[src/rtl/matrix_proc_pkg.sv]
// Shared types and constants for the matrix processor datapath.
package matrix_proc_pkg;

    // Writeback sequencer states.
    typedef enum logic [1:0] {
        IDLE   = 2'd0,
        ACTIVE = 2'd1,
        DONE   = 2'd2
    } writer_state_t;

    // Each work item produces this many dot-product result words.
    localparam int RESULTS_PER_WI = 4;

endpackage

[src/rtl/matrix_result_writer_if.sv]
// Memory write-request bus between the result writer and the memory system.
//
// Handshake: a request transfers on a rising clk edge where mem_req_valid and
// mem_req_ready are both high. Once mem_req_valid rises, mem_req_addr and
// mem_req_data hold stable until that edge. mem_req_valid never depends
// combinationally on mem_req_ready.
interface matrix_result_writer_if #(
    parameter int ADDR_W = 16,
    parameter int DATA_W = 32
);
    logic              mem_req_valid;
    logic              mem_req_ready;
    logic [ADDR_W-1:0] mem_req_addr;
    logic [DATA_W-1:0] mem_req_data;

    modport master (
        output mem_req_valid,
        output mem_req_addr,
        output mem_req_data,
        input  mem_req_ready
    );

    modport slave (
        input  mem_req_valid,
        input  mem_req_addr,
        input  mem_req_data,
        output mem_req_ready
    );
endinterface

[src/rtl/matrix_result_writer_fifo.sv]
// Small synchronous result buffer. Head is read straight from the array so a
// word written into an empty buffer is visible the cycle after the push.
// A push while full is taken only when a pop frees the slot in the same cycle.
module result_fifo #(
    parameter int DATA_W = 32,
    parameter int DEPTH  = 8
) (
    input  logic              clk,
    input  logic              rst_n,
    input  logic              push,
    input  logic [DATA_W-1:0] push_data,
    input  logic              pop,
    output logic [DATA_W-1:0] head,
    output logic              full,
    output logic              empty
);
    localparam int AW = $clog2(DEPTH);

    logic [DATA_W-1:0] mem [DEPTH];
    logic [AW:0]       wr_ptr;
    logic [AW:0]       rd_ptr;
    logic              do_push;
    logic              do_pop;

    // Extra pointer bit tells full from empty when the indices coincide.
    assign empty   = (wr_ptr == rd_ptr);
    assign full    = (wr_ptr[AW] != rd_ptr[AW]) && (wr_ptr[AW-1:0] == rd_ptr[AW-1:0]);
    assign do_pop  = pop && !empty;
    assign do_push = push && (!full || do_pop);
    assign head    = mem[rd_ptr[AW-1:0]];

    // Advance read/write pointers; reset empties the buffer.
    always_ff @(posedge clk) begin
        if (!rst_n) begin
            wr_ptr <= '0;
            rd_ptr <= '0;
        end else begin
            if (do_push) wr_ptr <= wr_ptr + {{AW{1'b0}}, 1'b1};
            if (do_pop)  rd_ptr <= rd_ptr + {{AW{1'b0}}, 1'b1};
        end
    end

    // Storage array; contents need no reset since empty gates every read.
    always_ff @(posedge clk) begin
        if (do_push) mem[wr_ptr[AW-1:0]] <= push_data;
    end

endmodule

[src/rtl/matrix_result_writer.sv]
// Writeback end of the matrix datapath: buffers result words, writes them to
// sequential addresses from a latched base, and pulses done once the whole job
// (wi_count * RESULTS_PER_WI words) has been accepted by memory.
module matrix_result_writer
    import matrix_proc_pkg::*;
#(
    parameter int DATA_W     = 32,
    parameter int ADDR_W     = 16,
    parameter int WI_W       = 8,
    parameter int FIFO_DEPTH = 8
) (
    input  logic                   clk,
    input  logic                   rst_n,
    input  logic                   start,
    input  logic [ADDR_W-1:0]      base_addr,
    input  logic [WI_W-1:0]        wi_count,
    input  logic                   in_valid,
    input  logic [DATA_W-1:0]      in_data,
    matrix_result_writer_if.master mem,
    output logic                   busy,
    output logic                   done,
    output logic                   overflow,
    output writer_state_t          dbg_state
);
    // Job totals are wi_count * 4, which needs two extra bits.
    localparam int TOT_W = WI_W + 2;
    localparam logic [TOT_W-1:0] CNT_ONE = {{(TOT_W-1){1'b0}}, 1'b1};

    writer_state_t     state;
    writer_state_t     next_state;
    logic [ADDR_W-1:0] base_q;
    logic [TOT_W-1:0]  total_q;
    logic [TOT_W-1:0]  rx_cnt;
    logic [TOT_W-1:0]  tx_cnt;
    logic              overflow_q;

    logic              active;
    logic              accept_start;
    logic              push;
    logic              pop;
    logic              drop;
    logic              req_valid;
    logic [DATA_W-1:0] fifo_head;
    logic              fifo_full;
    logic              fifo_empty;

    assign active       = (state == ACTIVE);
    assign accept_start = (state == IDLE) && start;
    assign req_valid    = active && !fifo_empty;
    assign pop          = req_valid && mem.mem_req_ready;
    // A word is taken only while the job still expects results and there is
    // room, counting a slot freed by a same-cycle pop.
    assign push         = active && in_valid && (rx_cnt != total_q) && (!fifo_full || pop);
    assign drop         = active && in_valid && !push;

    result_fifo #(
        .DATA_W (DATA_W),
        .DEPTH  (FIFO_DEPTH)
    ) u_fifo (
        .clk       (clk),
        .rst_n     (rst_n),
        .push      (push),
        .push_data (in_data),
        .pop       (pop),
        .head      (fifo_head),
        .full      (fifo_full),
        .empty     (fifo_empty)
    );

    // State register.
    always_ff @(posedge clk) begin
        if (!rst_n) state <= IDLE;
        else        state <= next_state;
    end

    // Next-state and status outputs.
    always_comb begin
        next_state = state;
        busy       = 1'b0;
        done       = 1'b0;
        case (state)
            IDLE: begin
                if (start) next_state = (wi_count == '0) ? DONE : ACTIVE;
            end
            ACTIVE: begin
                busy = 1'b1;
                if (pop && ((tx_cnt + CNT_ONE) == total_q)) next_state = DONE;
            end
            DONE: begin
                done       = 1'b1;
                next_state = IDLE;
            end
            default: next_state = IDLE;
        endcase
    end

    // Job parameters, result counters and sticky overflow.
    always_ff @(posedge clk) begin
        if (!rst_n) begin
            base_q     <= '0;
            total_q    <= '0;
            rx_cnt     <= '0;
            tx_cnt     <= '0;
            overflow_q <= 1'b0;
        end else if (accept_start) begin
            base_q     <= base_addr;
            total_q    <= TOT_W'(wi_count) * TOT_W'(RESULTS_PER_WI);
            rx_cnt     <= '0;
            tx_cnt     <= '0;
            overflow_q <= 1'b0;
        end else begin
            if (push) rx_cnt     <= rx_cnt + CNT_ONE;
            if (pop)  tx_cnt     <= tx_cnt + CNT_ONE;
            if (drop) overflow_q <= 1'b1;
        end
    end

    // Address wraps modulo 2^ADDR_W; data is zero whenever no request is up.
    assign mem.mem_req_valid = req_valid;
    assign mem.mem_req_addr  = base_q + ADDR_W'(tx_cnt);
    assign mem.mem_req_data  = req_valid ? fifo_head : '0;
    assign overflow          = overflow_q;
    assign dbg_state         = state;

endmodule

[src/flat_wrapper.sv]
// flat-port wrapper written by rule: the top's interface ports become plain ports
module matrix_result_writer_flat import matrix_proc_pkg::*;
#(
    parameter int DATA_W     = 32,
    parameter int ADDR_W     = 16,
    parameter int WI_W       = 8,
    parameter int FIFO_DEPTH = 8
)
  (clk, rst_n, start, base_addr, wi_count, in_valid, in_data, busy, done, overflow, dbg_state, mem_mem_req_valid, mem_mem_req_addr, mem_mem_req_data, mem_mem_req_ready);
  matrix_result_writer_if #(.ADDR_W(ADDR_W), .DATA_W(DATA_W)) mem_i ();
  input  logic clk;
  input  logic rst_n;
  input  logic start;
  input  logic [ADDR_W-1:0] base_addr;
  input  logic [WI_W-1:0] wi_count;
  input  logic in_valid;
  input  logic [DATA_W-1:0] in_data;
  output logic busy;
  output logic done;
  output logic overflow;
  output writer_state_t dbg_state;
  output wire logic [$bits(mem_i.mem_req_valid)-1:0] mem_mem_req_valid;
  output wire logic [$bits(mem_i.mem_req_addr)-1:0] mem_mem_req_addr;
  output wire logic [$bits(mem_i.mem_req_data)-1:0] mem_mem_req_data;
  input wire logic [$bits(mem_i.mem_req_ready)-1:0] mem_mem_req_ready;
  assign mem_mem_req_valid = mem_i.mem_req_valid;
  assign mem_mem_req_addr = mem_i.mem_req_addr;
  assign mem_mem_req_data = mem_i.mem_req_data;
  assign mem_i.mem_req_ready = mem_mem_req_ready;
  matrix_result_writer #(.DATA_W(DATA_W), .ADDR_W(ADDR_W), .WI_W(WI_W), .FIFO_DEPTH(FIFO_DEPTH)) u_core (.clk(clk), .rst_n(rst_n), .start(start), .base_addr(base_addr), .wi_count(wi_count), .in_valid(in_valid), .in_data(in_data), .mem(mem_i), .busy(busy), .done(done), .overflow(overflow), .dbg_state(dbg_state));
endmodule
[config.mk]
export PLATFORM = asap7
export DESIGN_NAME = matrix_result_writer_flat
export DESIGN_NICKNAME = d
export VERILOG_FILES = /design/src/rtl/matrix_proc_pkg.sv /design/src/rtl/matrix_result_writer_if.sv /design/src/rtl/matrix_result_writer_fifo.sv /design/src/rtl/matrix_result_writer.sv /design/src/flat_wrapper.sv
export SDC_FILE = /design/constraint.sdc
export NUM_CORES = 1
export LEC_CHECK = 0
export BUFFER_PORTS_ARGS = -buffer_cell BUFx2_ASAP7_75t_R
export CORE_AREA = 2.5 2.5 21.2 26
export CORNER = WC
export CTS_CLUSTER_DIAMETER = 15
export DETAILED_ROUTE_END_ITERATION = 8
export DIE_AREA = 0 0 23.7 28.5
export GPL_TIMING_DRIVEN = 1
export HOLD_SLACK_MARGIN = 5.0
export PLACE_DENSITY_LB_ADDON = 0.15
export SKIP_LAST_GASP = 1
export SLEW_MARGIN = 20
export SYNTH_ARGS = -nofsm -noshare
export SYNTH_HDL_FRONTEND = slang
export SYNTH_HIERARCHICAL = 1
export SYNTH_MINIMUM_KEEP_SIZE = 0
export SYNTH_SLANG_ARGS = --single-unit
[constraint.sdc]
# times in ps, capacitances in fF
create_clock -name clk -period 722 [get_ports clk]
set_input_delay 0 -clock clk [delete_from_list [all_inputs] [get_ports clk]]
set_output_delay 0 -clock clk [all_outputs]
set_load 0.5 [all_outputs]
Word level (Yosys, flattened, before mapping) --
Memories as Yosys holds them, arrays and structs flattened. A register that Yosys moved wholly into a read port is not among the register bits. Cells that the tools add are included.
Operators by class: add/sub/neg operators 5, reduce and logical (&&, ||, !) cells 20, bitwise operators 1, multiplexer cells 11, eq/ne operators 9
Operator list (count):
- 32-bit two-way mux | 1
- 10-bit by 1-bit adder with 10-bit output (second input constant) | 2
- 16-bit by 10-bit adder with 16-bit output | 1
- 1-bit logical AND | 11
- 10-bit equality test | 1
- 10-bit != test | 1
- 4-bit by 1-bit adder with 4-bit output (second input constant) | 2
- 8-bit logical NOT | 1
- 2-bit two-way mux | 3
- 3-bit two-way mux | 2
- 4-bit equality test | 1
- 1-bit two-way mux | 4
- 2-bit != test (second input constant) | 2
- 2-bit one-hot mux with 2 select lines | 1
- 3-bit equality test | 1
- 1-bit logical NOT | 3
- 2-bit by 1-bit equality test with 1-bit output (second input constant) | 1
- 2-bit equality test (second input constant) | 1
- 2-bit logical NOT | 1
- 1-bit logical OR | 2
- 2-bit AND reduction | 1
- 2-bit OR reduction | 1
- 1-bit != test | 1
- 1-bit NOT | 1
Word-level totals: bits in registers 55, memories 1, bits in writable memories 256, output and inout bits 54, input port bits 61
Memories:
- u_core.u_fifo.mem | depth 8, width 32, rd ports 1, clocked after Yosys merged registers in 1, wr ports 1, RTL line matrix_result_writer_fifo.sv:19 | logic [DATA_W-1:0] mem [DEPTH];

Longest topological paths before layout --
Gate-level depths: netlist (run 1).
depth in word-level cells 9, depth in mapped cells 14, mapped depth without buffers 10

Hierarchy --
Netlist (run 1), hierarchy kept.
By module, submodules not included:
- result_fifo | seq. area each 77.857 sq um, area an instance 187.207 sq um, times used 1, cells an instance 1456
- matrix_result_writer | seq. area each 13.705 sq um, area an instance 49.324 sq um, times used 1, cells an instance 397

Least setup slack after synthesis (run 1) --
No wires, ideal clock.
kind reg-to-reg, from register u_core.u_fifo.wr_ptr[1], to memory u_core.u_fifo.mem[7][22], data arrival time 710.2 ps, path slack 3.4 ps, library setup time 8.5 ps, stages on the path, launching flop included 15, period minus slack after synthesis 718.6 ps, cells stage by stage DFFHQNx1 > BUFx12f > XNOR2x1 > AND4x2 > BUFx2 > OA21x2 > OR4x1 > AO31x2 > INVx1 > INVx1 > OR4x2 > OR2x2 > BUFx2 > AO32x1 > BUFx2
On the way: longest elaborated chain between the ends 9, elaborated cells on any way between the ends 14, those cells by class 2 x eq/ne; 2 x mux; 10 x reduce/logical
RTL lines:
- start: declaration | RTL line matrix_result_writer_fifo.sv:20 | logic [AW:0] wr_ptr;
- start signal: assignment | RTL line matrix_result_writer_fifo.sv:38 | if (do_push) wr_ptr <= wr_ptr + {{AW{1'b0}}, 1'b1};
- 4-bit equality test | RTL line matrix_result_writer_fifo.sv:26 | assign empty = (wr_ptr == rd_ptr);
- net u_core.fifo_empty | RTL line matrix_result_writer.sv:45 | logic fifo_empty;
- 1-bit logical NOT | RTL line matrix_result_writer.sv:49 | assign req_valid = active && !fifo_empty;
- 1-bit logical AND | RTL line matrix_result_writer.sv:49
- 1-bit logical AND | RTL line matrix_result_writer.sv:50 | assign pop = req_valid && mem.mem_req_ready;
- 1-bit logical OR | RTL line matrix_result_writer.sv:53 | assign push = active && in_valid && (rx_cnt != total_q) && (!fifo_full || pop);
- 1-bit logical AND | RTL line matrix_result_writer.sv:53
- net u_core.push | RTL line matrix_result_writer.sv:39 | logic push;
- 1-bit logical AND | RTL line matrix_result_writer_fifo.sv:29 | assign do_push = push && (!full || do_pop);
- 1-bit two-way mux | RTL line matrix_result_writer_fifo.sv:45 | if (do_push) mem[wr_ptr[AW-1:0]] <= push_data;
- 1-bit two-way mux (not written as such) | RTL line matrix_result_writer_fifo.sv:45
- end: declaration | RTL line matrix_result_writer_fifo.sv:19
The timed path passes the listed nets, and every way through them passes these cells.

Worst setup path after layout (run 1) --
from register u_core.u_fifo.rd_ptr[1], to memory u_core.u_fifo.mem[0][19]
On the way: longest elaborated chain between the ends 9, elaborated cells on any way between the ends 14, those cells by class 2 x eq/ne; 2 x mux; 10 x reduce/logical
RTL lines:
- start: declaration | RTL line matrix_result_writer_fifo.sv:21 | logic [AW:0] rd_ptr;
- start signal: assignment | RTL line matrix_result_writer_fifo.sv:39 | if (do_pop) rd_ptr <= rd_ptr + {{AW{1'b0}}, 1'b1};
- 4-bit equality test | RTL line matrix_result_writer_fifo.sv:26
- net u_core.fifo_empty | RTL line matrix_result_writer.sv:45
- 1-bit logical NOT | RTL line matrix_result_writer.sv:49
- 1-bit logical AND | RTL line matrix_result_writer.sv:49
- 1-bit logical AND | RTL line matrix_result_writer.sv:50
- 1-bit logical OR | RTL line matrix_result_writer.sv:53
- 1-bit logical AND | RTL line matrix_result_writer.sv:53
- net u_core.push | RTL line matrix_result_writer.sv:39
- 1-bit logical AND | RTL line matrix_result_writer_fifo.sv:29
- 1-bit two-way mux | RTL line matrix_result_writer_fifo.sv:45
- 1-bit two-way mux (not written as such) | RTL line matrix_result_writer_fifo.sv:45
The timed path passes the listed nets, and every way through them passes these cells.

==> flow_metrics.py, run 1 <==
metrics = {
    "power_and_ir_drop": {
        "combPwrFrac_pct": 20.4,
        "p_leak_nw": 3230,
        "internal-power_mw": 0.767,
        "pwr-share-seq_pct": 51.6,
        "power.density_nw_per_um2": 4050,
        "clockPowerShare_pct": 28.0,
        "power.switching_mw": 0.252,
        "peakVddDrop_mv": 2.04,
        "netSwitchingFraction_pct": 24.7,
    },
    "global_route": {
        "overflow": 0,
        "grt_pass1_wl_mm": 7.99,
        "grt_pass1_vias": 15200,
        "grt_start_max_net_pins": 133,
        "grtUsageTotal_pct": 8.92,
    },
    "yosys": {
        "netlist_area_um2": 237,
        "yosysTopAreaCellShare_pct": 38.7,
        "yosys_most_used_dff": "DFFHQNx1",
        "synth_top_area_cell": "DFFHQNx1",
        "yosysUniqueCellTypes": 45,
        "yosysWarnings": 34,
        "async_flop_share_pct": 0,
        "ys_top_cells_by_area": "DFFHQNx1 39%, AO32x1 7.9%, BUFx2 6.6%",
        "synth_fp_nets": 1915,
        "syn_inst": 1853,
        "synth_seq_cells": 314,
        "seq_area_frac_synth_pct": 38.7,
        "syn_avg_cell_area_um2": 0.128,
    },
    "clock_tree": {
        "cts.sinks": 314,
        "cts_tree": "built",
        "clock_latency_ps": 126,
        "clk_path_buf_depth": 3,
        "cts_root_buffer": "BUFx8",
        "cts_buffers": 18,
        "path_clk_slew_ps": 23,
        "htreeDepth": 1,
    },
    "sta": {
        "fin_crit_ps": 706,
        "setup_viol": 0,
        "max_freq_mhz": 1420,
        "worstMarginPinSlew_ps": 243,
        "setup_slack_ps": 16.1,
        "rsz0062_at_grt": "yes",
        "max_slew_margin_pct": 24.2,
        "drv_slew": 0,
        "fin_crit_sh_pct": 97.8,
        "skew_ps": 13.5,
        "tns_ps": 0,
        "finalHoldViolations": 0,
    },
    "drt": {
        "via_count": 16500,
        "drt-initial-drc-count": 460,
        "viasPerCell": 7.75,
        "drc_errors": 0,
        "firstDrtPassIters": 4,
        "drt-total-wl_mm": 5.25,
        "ant_nets": 0,
        "wl_per_cell_um": 2.46,
    },
    "floorplan": {
        "die_w_um": 23.7,
        "die-height_um": 28.5,
        "core_area_um2": 433,
        "ios": 115,
        "rows": 86,
        "dieArea_um2": 675,
        "start_util_pct": 54.7,
    },
    "final_layout": {
        "final_nets": 2012,
        "fillers": 2303,
        "syn_to_final_growth_pct": 6.71,
        "drive_gt1_share_pct": 38.9,
        "num_antenna_cells": 0,
        "design_area_um2": 252,
        "fin_util_pct": 58.3,
    },
    "run": {
        "max-cap-violations": 0,
    },
    "setup_path": {
        "cp.arrival_ps": 821,
        "crit_fanout": 32,
        "endpoint_kind": "flop",
        "startpoint_type": "flop",
        "cp.required_ps": 838,
        "crit_type": "reg2reg",
    },
    "placement": {
        "hpwlAfterDp_mm": 3.16,
        "port_buffers": 114,
        "globalplace.congestion": 0.546,
        "dp_slack_ps": 36.1,
        "place_area_um2": 225,
    },
    "run_status": {
        "status": "finished clean",
    },
    "worst_hold_path": {
        "hold_class": "in2reg",
    },
}
-- layout make-up --
class | count | area (um^2) | share of cell area (%)
tap | 172 | 5.02 | 1.99
sequential | 314 | 91.6 | 36.3
clock buffer | 29 | 6.74 | 2.67
clock inverter | 2 | 0.146 | 0.0578
inverter | 221 | 9.74 | 3.86
multi-input combinational | 972 | 107 | 42.4
timing repair buffer | 423 | 32.1 | 12.7
-- power by group through the flow --
stage | Combinational, mW | Clock (mW) | Sequential, mW
6_report | 0.208 | 0.286 | 0.527
5_1_grt | 0.218 | 0.300 | 0.530
4_1_cts | 0.204 | 0.289 | 0.528
3_5_place_dp | 0.184 | 0 | 0.542
3_3_place_gp | 0.182 | 0 | 0.541
2_1_floorplan | 0.191 | 0 | 0.537
-- final timing paths --
path,to,startpoint,depth (start not counted),slack [ps]
worst min-delay path,u_core/tx_cnt[4],rst_n,4,11
worst max register to register,u_core/u_fifo/mem[0][19],u_core/u_fifo/rd_ptr[1],10,16
worst min register to register,u_core/u_fifo/mem[3][19],u_core/u_fifo/mem[3][19],1,78
worst max-delay path,u_core/u_fifo/mem[0][19],u_core/u_fifo/rd_ptr[1],10,16
-- synth_stat cells, types with 3 or more instances --
library cell / instances
DFFHQNx1: 314
INVx1: 220
BUFx2: 215
NAND2x1: 166
AO32x1: 161
OA211x2: 130
BUFx3: 111
OAI22x1: 96
AO21x1: 75
OR3x1: 52
AND2x2: 50
NOR2x1: 39
OA21x2: 37
XOR2x2: 29
AND3x1: 26
OAI21x1: 18
XNOR2x2: 17
BUFx6f: 16
OR2x2: 13
OR4x1: 10
OR5x1: 6
MAJx2: 5
XNOR2x1: 5
AND4x1: 4
AND2x4: 3
AND5x1: 3
AOI21x1: 3
BUFx4f: 3
OR5x2: 3
-- per-layer routing --
metal | routed length, um | up-vias | share of wire, % | track usage [%]
M1 | - | 6444 | - | -
M2 | 1930 | 9036 | 37 | 19.7
M7 | 0 | - | 0 | 0
M4 | 529 | 96 | 10 | 2.50
M3 | 2700 | 946 | 51 | 19.3
M5 | 87 | 0 | 1.7 | 1.27
M6 | 0 | 0 | 0 | 0
-- flip-flops by register name, indices dropped and copies added, names as in the netlist, named ones only --
name	cells
u_core/base_q	16
u_core/dbg_state	2
u_core/overflow	1
u_core/rx_cnt	10
u_core/total_q	8
u_core/tx_cnt	10
u_core/u_fifo/mem	256
u_core/u_fifo/rd_ptr	4
u_core/u_fifo/wr_ptr	4
-- cell usage in the layout, fill, tap and decap left out, types with 3 or more instances in the layout --
master,Yosys,layout
AO32x1,161,161
DFFHQNx1,314,310
NAND2x1,166,166
AOI21x1,3,3
BUFx2,215,407
OA21x2,37,37
BUFx4f,3,5
INVx1,220,218
AND2x4,3,3
NOR2x1,39,39
AO21x1,75,75
OA211x2,130,130
BUFx5,0,4
AND3x1,26,26
AND2x2,50,50
BUFx3,111,9
XOR2x2,29,29
MAJx2,5,5
BUFx8,0,3
AND4x1,4,4
OAI21x1,18,18
XNOR2x2,17,17
OR2x2,13,12
OR5x1,6,6
OR5x2,3,3
BUFx16f,0,17
OR4x1,10,10
AND5x1,3,3
OAI22x1,96,96
OR3x1,52,52
BUFx6f,16,5
XNOR2x1,5,5
-- worst max-delay path, cell delays in order (launching register included) --
cell and delay, ps:
DFFHQNx1 110, XNOR2x1 59, AND4x2 41, OA21x2 36, OR4x1 60, AO31x2 35
INVx1 34, INVx1 42, OR5x2 168, AO32x1 77, BUFx2 30
-- through the flow --
stage | std cells | hold WS, ps | total power, mW
4_1_cts | 2126 | 5.54 | 1.02
3_3_place_gp | 1833 | 54.4 | 0.723
6_report | 2133 | 11.3 | 1.02
3_5_place_dp | 1833 | 54.9 | 0.725
2_1_floorplan | 1853 | 2.86 | 0.728
5_1_grt | 2133 | 5.18 | 1.05
-- cell families after synthesis --
logic type	Yosys count	synth area share (%)
buf+inv	567	16.1
compound gates	533	26.7
simple gates	382	14.7
flops	314	38.7
xor+xnor	51	3.49
fa+ha+maj	6	0.364
-- timing repair --
item,4_1_cts,5_1_grt
hold buffers,262,0
setup buffers,0,5
setup endpoints to repair,0,24
hold endpoints to repair,300,0
gates resized for setup,0,2
(Power assumes the default switching activity.)
==> run 2, diff against run 1 <==
--- a/config.mk
+++ b/config.mk
@@ -14,6 +14,7 @@
 export GPL_TIMING_DRIVEN = 1
 export HOLD_SLACK_MARGIN = 5.0
 export PLACE_DENSITY_LB_ADDON = 0.15
+export SETUP_SLACK_MARGIN = 50.0
 export SKIP_LAST_GASP = 1
 export SLEW_MARGIN = 20
 export SYNTH_ARGS = -nofsm -noshare
==> constraint.sdc (replaced) <==
# times in ps, capacitances in fF
create_clock -name clk -period 645 [get_ports clk]
set_input_delay 0 -clock clk [delete_from_list [all_inputs] [get_ports clk]]
set_output_delay 0 -clock clk [all_outputs]
set_load 0.5 [all_outputs]
==> run 2 against run 1 <==
- the run now ends with setup timing unresolved
- setup slack got worse by 27 ps
- via count increased by 0.70%
- utilization increased by 1.3 points
- sequential share of layout area decreased by 0.80 points
- cell count increased by 0.75%
- final area increased by 2.3%
- non-clock buffer count increased by 15
- critical path type is now reg2out
==> flow_metrics.py, run 2 (synthesis gave the netlist of run 1 again) <==
metrics = {
    "worst_hold_path": {
        "hold_class": "in2reg",
    },
    "clock_tree": {
        "cts_buffers": 18,
        "cts_tree": "built",
        "clock_latency_ps": 126,
        "path_clk_slew_ps": 24,
        "clk_path_buf_depth": 3,
        "htreeDepth": 1,
        "cts_root_buffer": "BUFx8",
        "cts.sinks": 314,
    },
    "drt": {
        "wl_per_cell_um": 2.49,
        "drt-initial-drc-count": 485,
        "viasPerCell": 7.74,
        "top_layer": "M5",
        "wl_m3_mm": 2.76,
        "routedLengthm2_mm": 2.01,
        "dr_wl_m4_um": 510,
        "drc_errors": 0,
        "via_count": 16600,
        "ant_nets": 0,
        "firstDrtPassIters": 4,
        "drt-total-wl_mm": 5.36,
    },
    "sta": {
        "setup_viol": 2,
        "hold_ws_ps": 6.95,
        "drv_slew": 0,
        "fin_crit_sh_pct": 102,
        "finalHoldViolations": 0,
        "fin_crit_ps": 656,
        "tns_ps": -21.0,
        "worstMarginPinSlew_ps": 239,
        "max_freq_mhz": 1520,
        "setup_slack_ps": -11.2,
        "max_slew_margin_pct": 25.4,
        "rsz0062_at_grt": "yes",
        "skew_ps": 12.5,
    },
    "floorplan": {
        "ios": 115,
        "rows": 86,
        "core_area_um2": 433,
        "die-height_um": 28.5,
        "die_w_um": 23.7,
        "dieArea_um2": 675,
        "start_util_pct": 54.7,
    },
    "placement": {
        "port_buffers": 114,
        "dp_cells": 1848,
        "hpwlAfterDp_mm": 3.07,
        "dp_slack_ps": 26.7,
        "place_area_um2": 227,
        "globalplace.congestion": 0.543,
    },
    "final_layout": {
        "final_common_cell": "BUFx2",
        "fin_util_pct": 59.7,
        "multi_input_comb_area_um2": 108,
        "final_nets": 2029,
        "num_antenna_cells": 0,
        "drive_gt1_share_pct": 40.2,
        "syn_to_final_growth_pct": 9.12,
        "ff_latch_area_um2": 91.6,
        "layout_common_cells": "384 x BUFx2, 310 x DFFHQNx1, 212 x INVx1",
        "largest_reg_flops": 256,
        "fin_cells": 2149,
        "fillers": 2298,
        "design_area_um2": 258,
    },
    "power_and_ir_drop": {
        "p_total_mw": 1.16,
        "p_leak_nw": 3420,
        "peakVddDrop_mv": 1.98,
        "power.density_nw_per_um2": 4490,
    },
    "global_route": {
        "grt_pass1_vias": 14900,
        "grt_pass1_wl_mm": 7.87,
        "overflow": 0,
        "grtUsageTotal_pct": 8.78,
        "grt_start_max_net_pins": 102,
    },
    "setup_path": {
        "cp.arrival_ps": 656,
        "crit_type": "reg2out",
        "crit_fanout": 3,
        "endpoint_kind": "output pin",
        "startpoint_type": "flop",
        "cp.required_ps": 645,
    },
    "run": {
        "max-cap-violations": 0,
    },
    "run_status": {
        "status": "finished with violations",
        "violations": "setup timing",
    },
}
==> run 2: what timing repair did <==
| item | 4_1_cts | 5_1_grt |
|---|---|---|
| resized for setup | 16 | 89 |
| setup endpoints to repair | 193 | 269 |
| endpoints found under the hold margin | 288 | 0 |
| cloned | 0 | 13 |
| pin swaps | 9 | 44 |
| hold buffers | 232 | 0 |
| setup buffers | 14 | 10 |
==> run 2: path summary, 6_finish.rpt <==
path | startpoint | to | slack, ps | cells past startpoint
max | u_core/base_q[0] | mem_mem_req_addr[13] | -11 | 11
min | in_data[24] | u_core/u_fifo/mem[4][24] | 7 | 5
max reg2reg | u_core/u_fifo/wr_ptr[3] | u_core/u_fifo/mem[6][30] | 25 | 11
min reg2reg | u_core/u_fifo/mem[3][10] | u_core/u_fifo/mem[3][10] | 78 | 1
==> run 2: routing by layer <==
metal | global-route usage [%] | vias to the layer above
M1 | - | 6478
M2 | 19.6 | 9130
M3 | 19.1 | 939
M4 | 2.22 | 91
M5 | 1.26 | 0
M6 | 0 | 0
M7 | 0 | -
==> run 2: worst max-delay path, cell delays in order (launching register included) <==
cell and delay, ps:
DFFHQNx1 87, NOR2x1 28, FAx1 39, MAJx2 51, MAJx2 45, OA21x2 42, OA31x2 39, OR2x2 40
BUFx3 33, OR3x1 48, XOR2x2 52, BUFx2 25
==> run 2: report_power, final <==
group	switching [mW]	internal [mW]	total [mW]
sequential	0.0399	0.549	0.590
clock	0.155	0.181	0.336
combinational	0.0884	0.143	0.234
total	0.283	0.874	1.16
==> run 2: layout make-up <==
class | instances | share of cell area (%)
Multi-Input combinational cell | 974 | 41.8
Sequential cell | 314 | 35.5
Timing Repair Buffer | 438 | 14.0
Inverter | 221 | 3.84
Clock buffer | 27 | 2.75
Tap cell | 172 | 1.94
Clock inverter | 3 | 0.0847
==> run 3, diff against run 2 <==
--- a/config.mk
+++ b/config.mk
@@ -22,3 +22,4 @@
 export SYNTH_HIERARCHICAL = 1
 export SYNTH_MINIMUM_KEEP_SIZE = 0
 export SYNTH_SLANG_ARGS = --single-unit
+export TNS_END_PERCENT = 1
==> run 3 against run 2 <==
- the run still ends with setup timing unresolved
- sequential power about the same
- first-iteration DRC count decreased by 0.21%
- count of clock-buffer cells in the layout increased by 4
- global-route usage decreased by 0.072 points
- clock power increased by 5%
- flip-flop and latch count unchanged
- final area decreased by 2.2%
- non-clock buffer count decreased by 29
- critical endpoint is now mem_mem_req_addr[15]
- setup slack got worse by 11 ps
- combinational power decreased by 3%
- hold slack improved by 0.90 ps
- cell count decreased by 1.4%
==> flow_metrics.py, run 3 (synthesis gave the netlist of run 1 again) <==
metrics = {
    "sta": {
        "skew_ps": 11.6,
        "fin_crit_ps": 668,
        "fin_crit_sh_pct": 104,
        "rsz0062_at_grt": "yes",
        "tns_ps": -38.3,
        "setup_viol": 3,
        "hold_ws_ps": 7.85,
        "worstMarginPinSlew_ps": 245,
        "max_slew_margin_pct": 23.5,
        "drv_slew": 0,
        "finalHoldViolations": 0,
        "max_freq_mhz": 1500,
        "setup_slack_ps": -22.7,
    },
    "clock_tree": {
        "clock_latency_ps": 125,
        "path_clk_slew_ps": 24,
        "cts_root_buffer": "BUFx8",
        "cts_buffers": 18,
        "cts_tree": "built",
        "cts.sinks": 314,
        "clk_path_buf_depth": 3,
        "htreeDepth": 1,
    },
    "floorplan": {
        "start_util_pct": 54.7,
        "die-height_um": 28.5,
        "ios": 115,
        "dieArea_um2": 675,
        "die_w_um": 23.7,
        "rows": 86,
        "core_area_um2": 433,
    },
    "power_and_ir_drop": {
        "p_leak_nw": 3220,
        "peakVddDrop_mv": 1.83,
        "power.density_nw_per_um2": 4630,
        "p_total_mw": 1.17,
    },
    "drt": {
        "viasPerCell": 7.70,
        "drt-initial-drc-count": 484,
        "ant_nets": 0,
        "firstDrtPassIters": 4,
        "wl_per_cell_um": 2.40,
        "drt-total-wl_mm": 5.09,
        "via_count": 16300,
        "drc_errors": 0,
    },
    "setup_path": {
        "cp.arrival_ps": 668,
        "crit_fanout": 3,
        "r2r_slack_ps": 27,
        "startpoint_type": "flop",
        "cp.required_ps": 645,
        "endpoint_kind": "output pin",
        "crit_type": "reg2out",
    },
    "final_layout": {
        "layout_common_cells": "390 x BUFx2, 310 x DFFHQNx1, 213 x INVx1",
        "multi_input_comb_area_um2": 107,
        "fin_util_pct": 58.3,
        "design_area_um2": 252,
        "ff_latch_area_um2": 91.6,
        "drive_gt1_share_pct": 38.7,
        "num_antenna_cells": 0,
        "syn_to_final_growth_pct": 6.67,
        "largest_reg_flops": 256,
        "fillers": 2294,
        "final_nets": 1998,
        "final_common_cell": "BUFx2",
        "fin_cells": 2119,
    },
    "placement": {
        "place_area_um2": 227,
        "globalplace.congestion": 0.551,
        "hpwlAfterDp_mm": 3.11,
        "dp_slack_ps": 39.7,
        "dp_cells": 1847,
        "port_buffers": 114,
    },
    "global_route": {
        "grt_pass1_wl_mm": 7.82,
        "overflow": 0,
        "grt_start_max_net_pins": 91,
        "grt_pass1_vias": 15200,
        "grtUsageTotal_pct": 8.71,
    },
    "run_status": {
        "violations": "setup timing",
        "status": "finished with violations",
    },
    "worst_hold_path": {
        "hold_class": "in2reg",
    },
    "run": {
        "max-cap-violations": 0,
    },
}
-- run 3: power by group --
| group | internal (mW) | switching (mW) | leakage, nW | total [mW] |
|---|---|---|---|---|
| clock network | 0.200 | 0.154 | 168 | 0.354 |
| logic | 0.139 | 0.0853 | 2160 | 0.226 |
| registers | 0.549 | 0.0396 | 892 | 0.590 |
-- run 3: timing repair --
item	CTS	global route
resized for setup	1	1
endpoints found under the setup margin	157	285
setup buffers	7	1
endpoints found under the hold margin	288	0
pin swaps	6	5
hold buffers	233	0
-- run 3: metal layers --
layer	wire length (um)	share of wire, %	GRT usage (%)	vias to the layer above
M6	0	0	0	0
M5	98	1.9	1.38	0
M4	497	9.8	2.34	92
M1	-	-	-	6417
M7	0	0	0	-
M2	1840	36	19.1	8969
M3	2650	52	19.0	836
-- run 3: area by class of cell --
type	instances	share of cell area (%)
multi-input combinational	972	42.5
sequential	314	36.3
tap	172	1.99
clock buffer	31	3.14
timing repair buffer	409	12.2
inverter	221	3.90
-- run 3: path summary, 6_finish.rpt --
kind,start,endpoint,depth (start not counted)
min,in_data[1],u_core/u_fifo/mem[2][1],5
max reg2reg,u_core/u_fifo/rd_ptr[3],u_core/u_fifo/mem[6][13],11
max,u_core/base_q[0],mem_mem_req_addr[15],10
min reg2reg,u_core/u_fifo/mem[3][23],u_core/u_fifo/mem[3][23],1
-- run 3: worst max-delay path, cell delays in order (launching register included) --
cell and delay (ps):
DFFHQNx1 90, NOR2x1 30, FAx1 39, MAJx2 51
MAJx2 44, OA21x2 42, OA31x2 40, OR2x2 41
OR5x1 84, XOR2x2 57, BUFx3 24
